### src/rtl/mips_debug_unit.sv
// mips_debug_unit: host byte-link debug controller (load, run, step, dump) for the Mips pipeline.
// Optional MIPS_DEBUG_CYCLE_CNT_EN adds a run-cycle counter word after PC in every dump.
module mips_debug_unit #(
  parameter int NB_BITS   = 32,
  parameter int NB_REG    = 5,
  parameter int NB_IADDR  = 10,
  parameter int MEM_DEPTH = 16
) (
  input  logic                i_clk,
  input  logic                i_rst,
  input  logic [7:0]          i_rx_data,
  input  logic                i_rx_valid,
  output logic [7:0]          o_tx_data,
  output logic                o_tx_valid,
  input  logic                i_tx_ready,
  output logic                o_debug,
  output logic                o_step,
  input  logic                i_halt,
  output logic                o_instr_we,
  output logic [NB_IADDR-1:0] o_instr_addr,
  output logic [NB_BITS-1:0]  o_instr_data,
  output logic [NB_REG-1:0]   o_reg_addr,
  input  logic [NB_BITS-1:0]  i_reg_data,
  output logic [NB_BITS-1:0]  o_mem_addr,
  input  logic [NB_BITS-1:0]  i_mem_data,
  input  logic [NB_BITS-1:0]  i_pc_debug,
  output logic                o_busy
);
  typedef enum logic [3:0] {
    IDLE, LD_CNT, LD_BYTE, LD_WR, RUN, STEP, SETTLE, RD_ADDR, RD_WAIT, TX_BYTE
  } state_t;
`ifdef MIPS_DEBUG_CYCLE_CNT_EN
  localparam int CC = 1;
`else
  localparam int CC = 0;
`endif
  localparam int NW = 1 + CC + 2**NB_REG + MEM_DEPTH;
  localparam int WW = $clog2(NW);
  localparam int MW = MEM_DEPTH > 1 ? $clog2(MEM_DEPTH) : 1;
  localparam logic [WW-1:0] R_BASE = WW'(1 + CC);
  localparam logic [WW-1:0] M_BASE = WW'(1 + CC + 2**NB_REG);
  localparam logic [WW-1:0] W_LAST = WW'(NW - 1);
  localparam logic [MW-1:0] M_LAST = MW'(MEM_DEPTH - 1);
  state_t state, nxt;
  logic [8:0] cnt, k;
  logic [1:0] bidx, tcnt;
  logic [31:0] ld_word, tx_word, word_sel;
  logic [WW-1:0] wd;
  logic [NB_REG-1:0] reg_cnt;
  logic [MW-1:0] mem_cnt;
  logic is_break;
`ifdef MIPS_DEBUG_CYCLE_CNT_EN
  logic [31:0] cyc;
`endif
  assign is_break = i_rx_valid && i_rx_data == 8'h05;
  always_ff @(posedge i_clk or posedge i_rst)
    if (i_rst) state <= IDLE;
    else state <= nxt;
  always_comb begin
    nxt = state;
    case (state)
      IDLE:
        if (i_rx_valid)
          nxt = i_rx_data == 8'h01 ? LD_CNT :
                i_rx_data == 8'h02 ? RUN :
                i_rx_data == 8'h03 ? STEP :
                i_rx_data == 8'h04 ? RD_ADDR : IDLE;
      LD_CNT:  nxt = i_rx_valid ? LD_BYTE : LD_CNT;
      LD_BYTE: nxt = i_rx_valid && bidx == 2'd3 ? LD_WR : LD_BYTE;
      LD_WR:   nxt = k == cnt - 9'd1 ? IDLE : LD_BYTE;
      RUN:     nxt = i_halt || is_break ? RD_ADDR : RUN;
      STEP:    nxt = SETTLE;
      SETTLE:  nxt = RD_ADDR;
      RD_ADDR: nxt = RD_WAIT;
      RD_WAIT: nxt = TX_BYTE;
      TX_BYTE: nxt = i_tx_ready && tcnt == 2'd3 ? (wd == W_LAST ? IDLE : RD_ADDR) : TX_BYTE;
      default: nxt = IDLE;
    endcase
  end
  always_comb begin
    word_sel = 32'(i_mem_data);
    if (wd < M_BASE) word_sel = 32'(i_reg_data);
`ifdef MIPS_DEBUG_CYCLE_CNT_EN
    if (wd == WW'(1)) word_sel = cyc;
`endif
    if (wd == '0) word_sel = 32'(i_pc_debug);
  end
  always_ff @(posedge i_clk or posedge i_rst)
    if (i_rst) begin
      cnt <= '0;
      k <= '0;
      bidx <= '0;
      tcnt <= '0;
      ld_word <= '0;
      tx_word <= '0;
      wd <= '0;
      reg_cnt <= '0;
      mem_cnt <= '0;
`ifdef MIPS_DEBUG_CYCLE_CNT_EN
      cyc <= '0;
`endif
    end else begin
      if (nxt == RD_ADDR && state != TX_BYTE) begin
        wd <= '0;
        reg_cnt <= '0;
        mem_cnt <= '0;
      end
`ifdef MIPS_DEBUG_CYCLE_CNT_EN
      if (state == IDLE && nxt == LD_CNT) cyc <= '0;
      if (state == RUN || state == STEP) cyc <= cyc + 32'd1;
`endif
      case (state)
        LD_CNT:
          if (i_rx_valid) begin
            cnt <= {i_rx_data == 8'h00, i_rx_data};
            k <= '0;
            bidx <= '0;
          end
        LD_BYTE, LD_WR: begin
          if (state == LD_WR) k <= k + 9'd1;
          if (i_rx_valid) begin
            ld_word <= {i_rx_data, ld_word[31:8]};
            bidx <= bidx + 2'd1;
          end
        end
        RD_WAIT: begin
          tx_word <= word_sel;
          tcnt <= '0;
        end
        TX_BYTE:
          if (i_tx_ready) begin
            tx_word <= {8'h00, tx_word[31:8]};
            tcnt <= tcnt + 2'd1;
            if (tcnt == 2'd3 && wd != W_LAST) begin
              wd <= wd + WW'(1);
              if (wd >= R_BASE && wd < M_BASE && reg_cnt != '1) reg_cnt <= reg_cnt + 1'b1;
              if (wd >= M_BASE && mem_cnt != M_LAST) mem_cnt <= mem_cnt + 1'b1;
            end
          end
        default: ;
      endcase
    end
  always_comb begin
    o_debug = state != RUN;
    o_step = state == STEP;
    o_busy = state != IDLE;
    o_instr_we = state == LD_WR;
    o_instr_addr = NB_IADDR'(k);
    o_instr_data = NB_BITS'(ld_word);
    o_reg_addr = reg_cnt;
    o_mem_addr = NB_BITS'({mem_cnt, 2'b00});
    o_tx_valid = state == TX_BYTE;
    o_tx_data = tx_word[7:0];
  end
endmodule

### config.mk
export PLATFORM = ihp-sg13g2
export DESIGN_NAME = mips_debug_unit
export DESIGN_NICKNAME = d
export VERILOG_FILES = /design/src/rtl/mips_debug_unit.sv
export SDC_FILE = /design/constraint.sdc
export NUM_CORES = 1
export LEC_CHECK = 0
export BUFFER_PORTS_ARGS = -buffer_cell sg13g2_buf_2
export CORE_MARGIN = 22
export CORE_UTILIZATION = 49
export CTS_BUF_LIST = sg13g2_buf_16
export DETAILED_ROUTE_END_ITERATION = 8
export PLACE_DENSITY_LB_ADDON = 0.08
export SYNTH_ARGS = -nofsm -noshare
export SYNTH_HDL_FRONTEND = slang
export SYNTH_SLANG_ARGS = --single-unit
### constraint.sdc
create_clock -name i_clk -period 1.9 [get_ports i_clk]
set_input_delay 0.095 -clock i_clk [delete_from_list [all_inputs] [get_ports i_clk]]
set_output_delay 0.095 -clock i_clk [all_outputs]
set_load 0.03 [all_outputs]
# [Yosys cells after proc, flatten, opt, wreduce, memory -nomap -nowiden]
# Index checks and enable logic that the tools add are counted.
# Widths: inputs -> output; s select.
[totals] wordCells=107 in_bits=109 ff_bits=105 out_inout_bits=92
[op_classes] n_lt_le_gt_ge=3 addsub=7 n_mux=38 n_reduce_logical=21 n_eq_ne=28
[ops] cell="$mux 32" count=3
[ops] cell="$pmux 32 s2" count=1
[ops] cell="$pmux 4 s10" count=1
[ops] cell="$mux 4" count=7
[ops] cell="$mux 5" count=5
[ops] cell="$mux 6" count=4
[ops] cell="$eq 4x3->1 const B" count=5
[ops] cell="$mux 9" count=2
[ops] cell="$pmux 9 s2" count=1
[ops] cell="$eq 8x2->1 const B" count=2
[ops] cell="$eq 8x3->1 const B" count=2
[ops] cell="$mux 3" count=5
[ops] cell="$mux 2" count=6
[ops] cell="$add 9x1->9 const B" count=1
[ops] cell="$eq 9x9->1" count=1
[ops] cell="$sub 9x1->9 const B" count=1
[ops] cell="$eq 4x2->1 const B" count=2
[ops] cell="$eq 4x4->1 const B" count=2
[ops] cell="$eq 8x1->1 const B" count=1
[ops] cell="$logic_and 1x1->1" count=8
[ops] cell="$logic_not 8->1" count=1
[ops] cell="$ne 4x4->1 const B" count=2
[ops] cell="$pmux 2 s2" count=2
[ops] cell="$add 6x1->6 const B" count=1
[ops] cell="other kinds (23)" count=31

# [Longest topological paths before layout]
# Gate-level depths: netlist of the first run.
[logic_depth] ltp_word=14 mapped_depth=10 ltp_nobuf=7

# [Least setup slack after synthesis of the first run]
# Ideal clock, no wire load.
[synth_path] kind="reg-to-reg" start="reg wd[1]" end="reg tx_word[0]" synth_period_minus_slack_ps=1316 required_ps=1774 slack_ps=584 path_stages_with_launch=10 arrival_ps=1190 path_buffers=3 setup_ps=126 cell_sequence="dfrbpq_1 -> buf_4 -> or4_1 -> nor2_1 -> buf_2 -> buf_2 -> mux2_1 -> mux2_1 -> a21oi_1 -> o21ai_1"
[synth_via] elab_chain_cells=4 elab_cells_between_ends=5 cone_classes="1 x order compare; 3 x mux; 1 x reduce/logical"
[synth_lines] item="start, declared" line_no="48" text="logic [WW-1:0] wd;"
[synth_lines] item="start signal, assigned" line_no="135" text="wd <= wd + WW'(1);"
[synth_lines] item="$lt 6x6->1" line_no="82" text="if (wd < M_BASE) word_sel = 32'(i_reg_data);"
[synth_lines] item="$mux 32" line_no="82"
[synth_lines] item="$mux 32 (*)" line_no="86" text="if (wd == '0) word_sel = 32'(i_pc_debug);"
[synth_lines] item="$pmux 32 s2 (*)" line_no="112" text="case (state)"
[synth_lines] item="end signal, assigned" line_no="127" text="tx_word <= word_sel;"
[synth_lines] item="end signal, assigned" line_no="132" text="tx_word <= {8'h00, tx_word[31:8]};"
[synth_lines] item="end, declared" line_no="47" text="logic [31:0] ld_word, tx_word, word_sel;"
# Mark *: on every way between the ends. The rest lies on a longest branch, timed or not.
# A chain may end at the register's enable or synchronous reset.

# [Final worst setup path of the first run]
[layout_path] start="reg wd[3]" end="reg tx_word[7]"
# The elaborated chain is that of the path after synthesis.

==> results, run 1 <==
- Port buffering added 171 buffers.
- Yosys instantiated no cell more often than mux2_1.
- By count the netlist is led by mux2_1 (123), dfrbpq_1 (105), buf_1 (67), o21ai_1 (63), nand2_1 (57).
- The number of sinks on the clock net is 105.
- The total instance count after detailed placement is 851.
- The largest total area in the synthesized netlist belongs to dfrbpq_1.
- Clock tree synthesis selected as its root buffer the cell buf_16.
- The initial antenna violation count is 0.
- The number of endpoints with negative hold slack in the final report is 0.
- Fill cells in the final layout number 1195.
- After synthesis, the cell types taking the most area are dfrbpq_1 (45%), mux2_1 (20%), o21ai_1 (5.0%).
- The floorplan step defined a die boundary enclosing 0.0386 sq mm.
- Dividing the detail-routed wire length by the instance count gives 28.1 um.
- Tracing the worst setup path back leads to its startpoint at wd[3].
- For this run, design rule violations remaining after detail routing come to 0.
- Post-CTS repair changed the size of 0 cells.
- The filler-free cell count of the finished design is 875.
- The run finished, with violations left.
- Pin placement for this block handled 201 I/O pins.
- The clock insertion delay at the later pin of the skew report is 0.22 ns.
- In this run, the number of DRC markers left after iteration 0 of detailed routing was 248.
- The ratio of routed vias to standard cells is 5.97.
- For the pin with the worst max-slew slack, the measured transition is 0.318 ns.
- Of the cells placed in the final design, the portion with a size suffix greater than 1 is 0.230.
- The endpoint class of the critical path is a flip-flop.
- The floorplan step set the die width to 196 um.
- The critical register-to-register path startpoint is wd[3].
- Among all flip-flop cells after synthesis, the most frequent one is dfrbpq_1.
- The number of warning messages in the yosys log is 1.
- In the finished design, the share of the clock period the worst path needs comes to 0.819.
- The average instance in the mapped netlist occupies 16.9 sq um.
- The checks that failed: fanout limit.
- The register area is 0.00514 sq mm.
- The first global-routing pass estimated 37900 um of wire.
- The setup slack of the critical path after layout is 0.344 ns.
- The share of synthesized area in the top cell type comes to 0.452.
- In the final routing, the length of wire on Metal2 measures 12700 um.
- The largest net degree at the start of global routing is 17.
- The Metal4 wire length is 337 um.
- The via count of the first global-routing pass is 5643.
- The routed length on Metal3 is 11600 um.
- Along the worst path, the maximum fanout reaches 8.
- The TritonCTS clock tree is built.
- Summing all multi-input logic gate instances after layout gives 0.00538 sq mm.
- Hold timing on the final database bottoms out at a slack of 0.0810 ns.
- The summed negative setup slack over all endpoints is 0 ns.
- The CTS buffer count is 17.
- Across the run, the number of max-cap violations was 0.
- No sink is reached through more buffers than the 2 on the longest clock path.
- During tapcell insertion the tool placed 0 well taps.
- The worst setup path is launched from a flip-flop.
- The count of antenna-violating nets left after detailed routing is 0.
- The number of max-fanout violations in the final report was 1.
- Buffers inserted to repair hold after CTS numbered 0.
- In this run the vertical extent of the chip is 196 um.
- The final critical-path required period is 1.56 ns.
- The arrival time reported for the critical path endpoint is 1.65 ns.
- The post-synthesis to final-layout area growth is 20.4%.
- The worst hold path begins at i_rx_data[0].
- At the placement stage, the worst setup path has a slack of 0.325 ns.
- The critical path is of the flip-flop to flip-flop type.
- The total global-route track usage is 0.0851.
- Dividing total power by cell area gives a power density of 596 mW/mm^2.
- Synthesis produced 673 cells.
- The type of the worst min-delay path is primary input to flip-flop.
- The share of the Yosys chip area taken by registers is 0.452.
- The repair_antennas step left the layout with diodes totalling 0.
- The maximum VDD drop is 10.9 mV.
- The post-CTS setup buffer count is 0.
- In this run, distinct cell masters in the synthesized netlist total 36.
- For the worst setup path, the data required time is 1.99 ns.
- The flip-flop and latch count after synthesis is 105.
- Detailed placement finished with a half-perimeter wire length of 20300 um.
- The initialized floorplan defines 40 standard-cell rows.
- Setup violations remaining at the end of the flow were counted as 0.
- The wire length after detailed routing is 24600 um.
- The count of nets after finishing is 979.
- The standard cell core area is 0.0230 sq mm.
- The remaining global-route overflow is 0.
- Power comes to 8.17 mW.
- For this configuration, the core starts out at a cell density of 0.495.
- The final weighted congestion in routability-driven placement is 0.643.
- Clock-pin slew was measured on the worst setup and hold paths at 0.03 ns.
- On the final layout, the worst clock skew is 0.00735 ns.
- The final number of max-transition violations is 0.
- Across all layers, the routed design uses 5227 vias.
- The total iterations of the first detailed-routing run is 4.
- In this run the static leakage power is 674 nW.
- The peak clock frequency supported by timing is 642 MHz.
- Setup repair after global routing left no endpoint under its margin.
- The total standard cell area after synthesis is 0.0114 sq mm.
- The H-tree was split into 4 levels.
- Headroom to the max-slew limit came out at 0.873.
-- registers in the layout (all words and copies together) (netlist names) --
| name | count |
|---|---|
| cnt | 9 |
| wd | 6 |
| state | 4 |
| o_instr_data | 32 |
| bidx | 2 |
| mem_cnt | 4 |
| tcnt | 2 |
| o_reg_addr | 5 |
| k | 9 |
| tx_word | 32 |
-- area by class of cell --
cell class | instances | area share
repair buffers | 236 | 0.148
inverters | 23 | 0.00926
tie cells | 29 | 0.0154
multi-input cells | 458 | 0.393
clock inverters | 7 | 0.00278
flip-flops and latches | 105 | 0.375
clock buffers | 17 | 0.0562
-- report_power, final --
part | total, mW | switching [mW] | internal, mW
registers | 4.20 | 0.354 | 3.84
logic | 2.03 | 1.15 | 0.878
clock network | 1.94 | 0.640 | 1.30
total | 8.17 | 2.14 | 6.02
-- critical path, cell delays in order, from the launching register on --
cell and delay, ns:
dfrbpq_1 0.22, or4_1 0.24, nor2_1 0.22, buf_1 0.26
mux2_1 0.21, mux2_1 0.12, a21oi_1 0.09, o21ai_1 0.07
-- cells by family (layout without fill, tap and decap cells) --
family,after synthesis,in the layout,share of synthesized area
simple gates,188,188,0.148
compound gates,136,136,0.115
mux,123,123,0.196
buf+inv,109,283,0.0747
flops,105,105,0.452
xor+xnor,11,11,0.0140
other cells,1,29,0.000637
-- path summary, 6_finish.rpt --
path,endpoint,slack (ns),depth (start not counted)
max in group asynchronous,o_instr_data[4],1.11,5
max reg2reg,tx_word[7],0.34,7
max,tx_word[7],0.34,7
min,state[0],0.08,3
min reg2reg,tx_word[0],0.28,2
min in group asynchronous,state[0],0.13,2
-- through the flow --
step,cell area (sq um),util
6_report,13700,0.596
5_1_grt,13700,0.596
4_1_cts,13700,0.596
3_5_place_dp,12900,0.561
3_3_place_gp,12900,0.561
2_1_floorplan,11600,-
-- layout by cell type, fill, tap and decap left out, drive strengths merged --
master  instances
xor2            7
tielo          29
nand2b         13
and3            2
or3             1
xnor2           4
a21oi          46
nand4           9
and4            4
inv            30
or4             1
and2           22
nand2          57
buf           253
nand3b          6
nand3          18
a22oi          18
dfrbpq        105
nor2b           6
o21ai          63
mux2          123
a21o            8
or2             5
a221oi          1
nor2           26
nor3           13
nor4            5
-- layer usage --
metal | up-vias | part of all wire | GRT usage
Metal5 | - | 0 | 0
Metal4 | 0 | 0.014 | 0.000230
Metal2 | 2384 | 0.52 | 0.207
Metal1 | 2769 | - | -
Metal3 | 74 | 0.47 | 0.141
Power figures use the tool's default switching activity.
==> run 2, diff against run 1 <==
Settings changed: ABC_AREA from default to 1, CORE_UTILIZATION 49 to 50.
Clock period 1.9 ns to 1.5 ns, I/O delays scaled along.
==> run 2 against run 1 <==
  * Highest routed layer is now Metal5
  * Sequential power increased by 30%
  * Clock skew increased by 0.013 ns
  * The flow still finishes with violations (fanout limit)
  * Register-to-register slack got worse by 0.34 ns
  * Routed wire length increased by 1.2%
  * Critical path depth increased by 8
  * Critical endpoint is now o_reg_addr[3]
==> results, run 2 <==
- The sum of routed wire segments on Metal2 is 13300 um (was 12700 um).
- The final weighted congestion in routability-driven placement is 0.605 (was 0.643).
- The standard cell core area came to 0.0201 sq mm (was 0.0230 sq mm).
- The startpoint of the most critical setup path is cnt[0] (was wd[3]).
- The capturing instance or port of the critical path is o_reg_addr[3] (was tx_word[7]).
- The HPWL after detailed placement is 20400 um (was 20300 um).
- The clock tree buffer depth is 2 (unchanged).
- The static leakage power came to 512 nW (was 674 nW).
- The overall die area is 0.0354 sq mm (was 0.0386 sq mm).
- The flip-flop and latch count after synthesis came to 105 (unchanged).
- The predominant post-synthesis flop cell is dfrbpq_1 (unchanged).
- The remaining global-route overflow is 0 (unchanged).
- The maximum VDD drop was 11.9 mV (was 10.9 mV).
- The number of endpoints with negative hold slack in the final report was 0 (unchanged).
- The number of warning messages in the yosys log was 1 (unchanged).
- Cells taking the most area after synthesis: dfrbpq_1 (50%), o21ai_1 (6.1%), nand2_1 (5.7%) (was dfrbpq_1 (45%), mux2_1 (20%), o21ai_1 (5.0%)).
- The final count of negative-setup-slack endpoints is 0 (unchanged).
- Setup repair after global routing missed its margin: true (was false).
- The startpoint kind of the worst setup timing path is a flip-flop (unchanged).
- The global-route wire length before repair is 37900 um (about the same).
- Commonest non-fill, non-tap cells in the layout: buf_2 (183), dfrbpq_1 (102), inv_1 (94) (was buf_2 (174), mux2_1 (123), dfrbpq_1 (105)).
- The number of maximum-capacitance violations is 0 (unchanged).
- The clock insertion delay at the later pin of the skew report is 0.22 ns (about the same).
- The most common cell after layout, fill and taps aside is buf_2 (unchanged).
- Violations in the final reports: fanout limit (unchanged).
- The critical register-to-register path startpoint is cnt[0] (was wd[3]).
- The total iterations of the first detailed-routing run was 4 (unchanged).
- The arrival time reported for the critical path endpoint is 1.58 ns (was 1.65 ns).
- The TritonCTS clock tree is built (unchanged).
- The number of distinct standard cells referenced by the synthesized netlist came to 32 (was 36).
- The initial antenna violation count was 0 (unchanged).
- Outcome: complete, but fails checks (unchanged).
- The setup clock skew after layout is 0.0207 ns (was 0.00735 ns).
- The summed negative setup slack over all endpoints came to 0 ns (unchanged).
- The number of top-level pins is 201 (unchanged).
- The routed length on Metal3 is 10700 um (was 11600 um).
- The count of nets after finishing came to 1052 (was 979).
- The routed via count is 5407 (was 5227).
- The initial core utilization is 0.516 (was 0.495).
- The critical path data required time is 1.58 ns (was 1.99 ns).
- The fraction of final layout cells sized beyond drive strength 1 came to 0.263 (was 0.230).
- The total of buffers placed on input and output ports is 171 (unchanged).
- The Metal4 wire length is 892 um (was 337 um).
- The number of fill cells was 1047 (was 1195).
- The biggest area consumer among synthesized cells is dfrbpq_1 (unchanged).
- The antenna diode count is 0 (unchanged).
- The peak clock frequency supported by timing is 668 MHz (was 642 MHz).
- The reg-to-reg critical path endpoint is o_reg_addr[3] (was tx_word[7]).
- The delay contributed by the slowest stage of the critical path is 0.19 ns (was 0.26 ns).
- The sequential element share of the synthesized area was 0.495 (was 0.452).
- The number of tapcells was 0 (unchanged).
- The number of max-fanout violations in the final report is 1 (unchanged).
- The critical-path maximum fanout was 4 (was 8).
- Cell-by-cell listing of the critical path: nor2_2 > buf_1 > nand4_1 > buf_1 > nand2_1 > xnor2_1 > nand2_1 > nor2_2 > nand3_1 > nand2_2 > nand2_2 > nand2_2 > buf_2 > nand2b_2 > o21ai_1 (was or4_1 > nor2_1 > buf_1 > mux2_1 > mux2_1 > a21oi_1 > o21ai_1).
- The routed wire length per instance is 26.2 um (was 28.1 um).
- The endpoint class of the critical path was a flip-flop (unchanged).
- The remaining design rule violation count was 0 (unchanged).
- The standard-cell row count is 37 (was 40).
- The total global-route track usage is 0.0928 (was 0.0851).
- The number of sinks on the clock net is 105 (unchanged).
- The clock-pin slew reported for the worst setup and hold paths after clock tree synthesis came to 0.03 ns (about the same).
- The register area was 0.00515 sq mm (was 0.00514 sq mm).
- The via count of the first global-routing pass is 5616 (was 5643).
- The total instance count after detailed placement is 907 (was 851).
- The filler-free cell count of the finished design is 948 (was 875).
- The setup slack of the most critical reg-to-reg path was 0.003 ns (was 0.34 ns).
- The leading cell type by number of instances after synthesis was dfrbpq_1 (was mux2_1).
- The die span in y is 188 um (was 196 um).
- The total power per unit cell area is 809 mW/mm^2 (was 596 mW/mm^2).
- The number of cells traversed by the worst register-to-register path is 15 (was 7).
- The ratio of routed vias to standard cells was 5.70 (was 5.97).
- The number of cells produced by synthesis is 697 (was 673).
- The die extent in x is 188 um (was 196 um).
- The share of the cycle needed by the critical path after routing was 0.998 (was 0.819).
- The cell type of the slowest stage on the worst timing path was dfrbpq_2 (was buf_1).
- The post-synthesis to final-layout area growth was 27.9% (was 20.4%).
- The final number of max-transition violations is 0 (unchanged).
- The area fraction of the dominant cell type after synthesis was 0.495 (was 0.452).
- The relative max-transition margin came to 0.897 (was 0.873).
- The class of the most critical setup path is flip-flop to flip-flop (unchanged).
- The largest net degree at the start of global routing came to 17 (unchanged).
- The total standard cell area after synthesis came to 0.0104 sq mm (was 0.0114 sq mm).
- The type of the worst min-delay path is primary input to flip-flop (unchanged).
- The CTS buffer count is 17 (unchanged).
- The H-tree depth is 4 (unchanged).
- The measured slew at the worst slew-check pin is 0.258 ns (was 0.318 ns).
- The synthesized area divided by synthesized cell count was 14.9 sq um (was 16.9 sq um).
- The combined area of the multi-input logic cells is 0.00428 sq mm (was 0.00538 sq mm).
- The wire length after detailed routing is 24900 um (was 24600 um).
- The cell chosen for the clock root is buf_16 (unchanged).
- The count of antenna-violating nets left after detailed routing is 0 (unchanged).
- The most prevalent standard cell on the critical path is nand2_2 (was mux2_1).
- The number of design-rule violations left by the first detailed-router iteration came to 295 (was 248).
- Synth cell count leaders: dfrbpq_1 (105), inv_1 (89), nand2_1 (81), o21ai_1 (70), buf_1 (58) (was mux2_1 (123), dfrbpq_1 (105), buf_1 (67), o21ai_1 (63), nand2_1 (57)).
- The final critical-path required period is 1.50 ns (was 1.56 ns).
run 2: routing by layer:
metal	vias up	part of all wire	global-route usage
Metal2	2427	0.53	0.239
Metal4	2	0.036	0.00201
Metal5	-	0.0020	0
Metal1	2824	-	-
Metal3	154	0.43	0.142
run 2: layout make-up:
| cell class | count | share of cell area |
|---|---|---|
| Timing Repair Buffer | 263 | 0.174 |
| Clock inverter | 7 | 0.00287 |
| Clock buffer | 17 | 0.0580 |
| Multi-Input combinational cell | 434 | 0.322 |
| Sequential cell | 105 | 0.387 |
| Inverter | 93 | 0.0395 |
| Tie cell | 29 | 0.0158 |
run 2: worst min path at each step:
| stage | startpoint | to | slack (ns) | depth (start not counted) |
|---|---|---|---|---|
| finish | i_rx_data[5] | cnt[5] | 0.04 | 3 |
| floorplan | i_rx_data[2] | cnt[2] | 0.17 | 2 |
| CTS | i_rx_data[4] | cnt[4] | 0.02 | 3 |
| global route | i_rx_data[5] | cnt[5] | 0.006 | 3 |
| global placement | i_rx_data[4] | cnt[4] | 0.26 | 3 |
| detailed placement | i_rx_data[4] | cnt[4] | 0.26 | 3 |
run 2: power breakdown:
group	switching [mW]	internal, mW
Clock	0.818	1.65
Combinational	1.65	1.17
Sequential	0.420	5.05
Total	2.88	7.87
run 2: logic make-up after synthesis:
group,Yosys count,share of synthesized area
flip-flops,105,0.495
other,1,0.000699
multiplexers,29,0.0508
AO/OA/AOI/OAI,162,0.154
XOR/XNOR,7,0.00978
AND/OR/NAND/NOR,236,0.194
buffers and inverters,157,0.0959
run 2: per-stage QoR:
step                total power, mW   util  area (sq um)  hold slack [ns]  worst slack (ns)
finish                         10.8  0.660         13300           0.0447           0.00317
global route                   11.2  0.660         13300          0.00613            -0.188
CTS                            10.8  0.652         13100           0.0167           0.00319
detailed placement             8.26  0.609         12300            0.259          -0.00282
global placement               8.18  0.609         12300            0.258            0.0499
floorplan                      7.28      -         10600            0.174             0.192
run 2: critical path, delay by kind of cell, from the launching register on:
family	cells	cell delay, ns
compound gates	1	0.10
xor+xnor	1	0.09
buf+inv	3	0.28
flops	1	0.19
simple gates	10	0.70
run 2: timing repair:
item / 4_1_cts / 5_1_grt
endpoints found under the setup margin: 7 / 48
setup buffers: 5 / 10
endpoints found under the hold margin: 0 / 2
hold buffers: 0 / 2
pin swaps: 1 / 11
gates resized for setup: 1 / 20
==> run 3, diff against run 2 <==
Settings changed: PLACE_DENSITY from default to 0.86, PLACE_DENSITY_LB_ADDON 0.08 to default.
==> run 3 against run 2 <==
  * Sequential cell count stayed put
  * Critical path depth fell by 1
  * Clock power is essentially flat
  * The flow finishes with violations (fanout limit, setup timing)
  * Highest routed layer is now Metal4
  * Maximum frequency shrank 1.2%
  * Setup slack worse by 0.019 ns
  * Register-to-register slack lost 0.02 ns
  * Critical endpoint is now mem_cnt[1]
  * Hold slack worse by 0.0097 ns
  * Largest cell class unchanged
  * Routed wire length fell by 4.0%
==> results, run 3 (same netlist as run 2, synthesis figures left out) <==
- The standard cell core area is 0.0201 sq mm (unchanged).
- The TritonCTS clock tree is built (unchanged).
- The number of maximum-capacitance violations is 0 (unchanged).
- The remaining global-route overflow is 0 (unchanged).
- The static leakage power is 526 nW (was 512 nW).
- Outcome: complete, but fails checks (unchanged).
- The overall die area was 0.0354 sq mm (unchanged).
- The die span in y is 188 um (unchanged).
- The share of the cycle needed by the critical path after routing is 1.01 (was 0.998).
- The critical path data required time is 1.59 ns (was 1.58 ns).
- The relative max-transition margin is 0.890 (was 0.897).
- The routed wire length per instance is 25.5 um (was 26.2 um).
- The initial core utilization is 0.516 (unchanged).
- Setup repair after global routing missed its margin: true (unchanged).
- The standard-cell row count is 37 (unchanged).
- The H-tree depth is 4 (unchanged).
- The CTS buffer count is 17 (unchanged).
- The HPWL after detailed placement is 19500 um (was 20400 um).
- The setup slack of the most critical reg-to-reg path is -0.02 ns (was 0.003 ns).
- The cell chosen for the clock root was buf_16 (unchanged).
- The cell type of the slowest stage on the worst timing path was nand4_1 (was dfrbpq_2).
- The delay contributed by the slowest stage of the critical path is 0.22 ns (was 0.19 ns).
- The number of top-level pins came to 201 (unchanged).
- The summed area of non-filler cells in the final layout is 0.0132 sq mm (was 0.0133 sq mm).
- The global-route wire length before repair is 35800 um (was 37900 um).
- The via count of the first global-routing pass came to 5265 (was 5616).
- The count of antenna-violating nets left after detailed routing is 0 (unchanged).
- The initial antenna violation count is 0 (unchanged).
- The endpoint of the worst hold path is cnt[4] (was cnt[5]).
- The kind of cell with the highest combined delay on the critical path is simple AND/OR/NAND/NOR gates (unchanged).
- The measured slew at the worst slew-check pin is 0.275 ns (was 0.258 ns).
- The placed cell area is 0.0123 sq mm (about the same).
- The number of stages on the worst hold path is 3 (unchanged).
- The type of the worst min-delay path is primary input to flip-flop (unchanged).
- The die extent in x is 188 um (unchanged).
- The wire length after detailed routing came to 23900 um (was 24900 um).
- The antenna diode count is 0 (unchanged).
- The ratio of routed vias to standard cells was 5.70 (about the same).
- The number of hold buffers added after cts is 0 (unchanged).
- The total of buffers placed on input and output ports is 171 (unchanged).
- The fraction of final layout cells sized beyond drive strength 1 was 0.268 (was 0.263).
- The power consumption is 10.7 mW (was 10.8 mW).
- The number of tapcells is 0 (unchanged).
- The total power per unit cell area is 813 mW/mm^2 (was 809 mW/mm^2).
- The filler-free cell count of the finished design is 936 (was 948).
- The number of max-fanout violations in the final report is 1 (unchanged).
- The startpoint of the most critical setup path is cnt[0] (unchanged).
- The final weighted congestion in routability-driven placement is 0.580 (was 0.605).
- The critical-path maximum fanout was 5 (was 4).
- Commonest non-fill, non-tap cells in the layout: buf_2 (179), dfrbpq_1 (102), inv_1 (93) (was buf_2 (183), dfrbpq_1 (102), inv_1 (94)).
- The clock-pin slew reported for the worst setup and hold paths after clock tree synthesis came to 0.03 ns (about the same).
- The total global-route track usage is 0.0876 (was 0.0928).
- The clock insertion delay at the later pin of the skew report was 0.22 ns (about the same).
- The number of design-rule violations left by the first detailed-router iteration was 266 (was 295).
- The maximum VDD drop came to 24.3 mV (was 11.9 mV).
- The number of sinks on the clock net is 105 (unchanged).
- The setup clock skew after layout is 0.00887 ns (was 0.0207 ns).
- The final count of negative-setup-slack endpoints is 3 (was 0).
- The startpoint kind of the worst setup timing path is a flip-flop (unchanged).
- The number of cells traversed by the worst register-to-register path came to 14 (was 15).
- The critical register-to-register path startpoint was cnt[0] (unchanged).
- The summed negative setup slack over all endpoints was -0.0344 ns (was 0 ns).
- The post-synthesis to final-layout area growth came to 27.2% (was 27.9%).
- The class of the most critical setup path was flip-flop to flip-flop (unchanged).
- The routed via count is 5332 (was 5407).
- Cell-by-cell listing of the critical path: nor3_1 > nand4_1 > nand2_1 > nand2_1 > nand2_1 > nand2_2 > nor2_2 > nand3_1 > nand2_2 > nand2_2 > nand2_2 > buf_1 > nand2b_1 > a21oi_2 (was nor2_2 > buf_1 > nand4_1 > buf_1 > nand2_1 > xnor2_1 > nand2_1 > nor2_2 > nand3_1 > nand2_2 > nand2_2 > nand2_2 > buf_2 > nand2b_2 > o21ai_1).
- The hold path startpoint is i_rx_data[4] (was i_rx_data[5]).
- The endpoint class of the critical path is a flip-flop (unchanged).
- The final critical-path required period was 1.52 ns (was 1.50 ns).
- The largest net degree at the start of global routing came to 17 (unchanged).
- The total instance count after detailed placement is 904 (was 907).
- The most prevalent standard cell on the critical path is nand2_2 (unchanged).
- The number of endpoints with negative hold slack in the final report is 0 (unchanged).
- The total iterations of the first detailed-routing run is 4 (unchanged).
- The arrival time reported for the critical path endpoint is 1.60 ns (was 1.58 ns).
- The count of nets after finishing is 1040 (was 1052).
- The reg-to-reg critical path endpoint is mem_cnt[1] (was o_reg_addr[3]).
- Violations in the final reports: fanout limit, setup timing (was fanout limit).
- The clock tree buffer depth is 2 (unchanged).
- The most common cell after layout, fill and taps aside is buf_2 (unchanged).
- The final number of max-transition violations is 0 (unchanged).
- The number of buffer and inverter instances along the worst setup path is 1 (was 3).
- The peak clock frequency supported by timing was 660 MHz (was 668 MHz).
- The setup slack of the critical path after layout is -0.0154 ns (was 0.00317 ns).
- The remaining design rule violation count is 0 (unchanged).
==> run 3: cell count changes in the layout (fill, tap and decap cells not counted) <==
cell and delta:
a21oi_2 +3, buf_4 +2, buf_2 -4, a21oi_1 -3, dlygate4sd3_1 -2, nand2_1 +2, inv_1 -1, inv_2 +1
nor2_1 -2, buf_1 -8, nand2_2 -2, nor2_2 +2
==> run 3: tightest hold or removal path, stage by stage <==
cell and delay [ns]:
buf_2 0.06, nand2_1 0.04, o21ai_1 0.04
==> run 3: per-stage QoR <==
| step | utilization | hold slack, ns | setup WS [ns] |
|---|---|---|---|
| after floorplan | - | 0.174 | 0.192 |
| after global placement | 0.609 | 0.255 | 0.0754 |
| after detailed placement | 0.609 | 0.259 | -0.00331 |
| after CTS | 0.650 | 0.0249 | 0.00126 |
| after global routing | 0.656 | 0.0278 | -0.197 |
| final | 0.656 | 0.0351 | -0.0154 |
==> run 3: layer usage <==
layer / routed length, um / global-route usage / vias to the layer above / part of all wire
Metal5: 0 / 0 / - / 0
Metal4: 711 / 0 / 0 / 0.030
Metal3: 10100 / 0.133 / 132 / 0.42
Metal2: 13100 / 0.228 / 2390 / 0.55
Metal1: - / - / 2810 / -
==> run 3: area by class of cell <==
| class | instances | area (sq um) |
|---|---|---|
| clock buffer | 17 | 771 |
| clock inverter | 7 | 38.1 |
| fill | 1003 | 6930 |
| inverter | 93 | 526 |
| multi-input combinational | 434 | 4300 |
| sequential | 105 | 5150 |
| tie | 29 | 210 |
| timing repair buffer | 251 | 2220 |
==> run 3: what timing repair did <==
action,CTS,global route
setup buffers,0,9
gates resized for setup,1,21
endpoints found under the setup margin,1,43
hold endpoints to repair,0,0
pin swaps,1,13
==> run 3: how the worst max path moves through the flow <==
stage                             to  slack [ns]  cells past startpoint
after floorplan                wd[5]        0.19                     15
after global placement         wd[5]        0.08                     15
after detailed placement       wd[5]      -0.003                     15
after CTS                      wd[5]       0.001                     15
after global routing           wd[5]       -0.20                     15
final                     mem_cnt[1]       -0.02                     14
==> run 3: power by group <==
| group | switching [mW] | total (mW) | internal [mW] |
|---|---|---|---|
| Combinational | 1.67 | 2.82 | 1.16 |
| Clock | 0.792 | 2.44 | 1.65 |
| Sequential | 0.424 | 5.47 | 5.05 |
| Total | 2.88 | 10.7 | 7.85 |
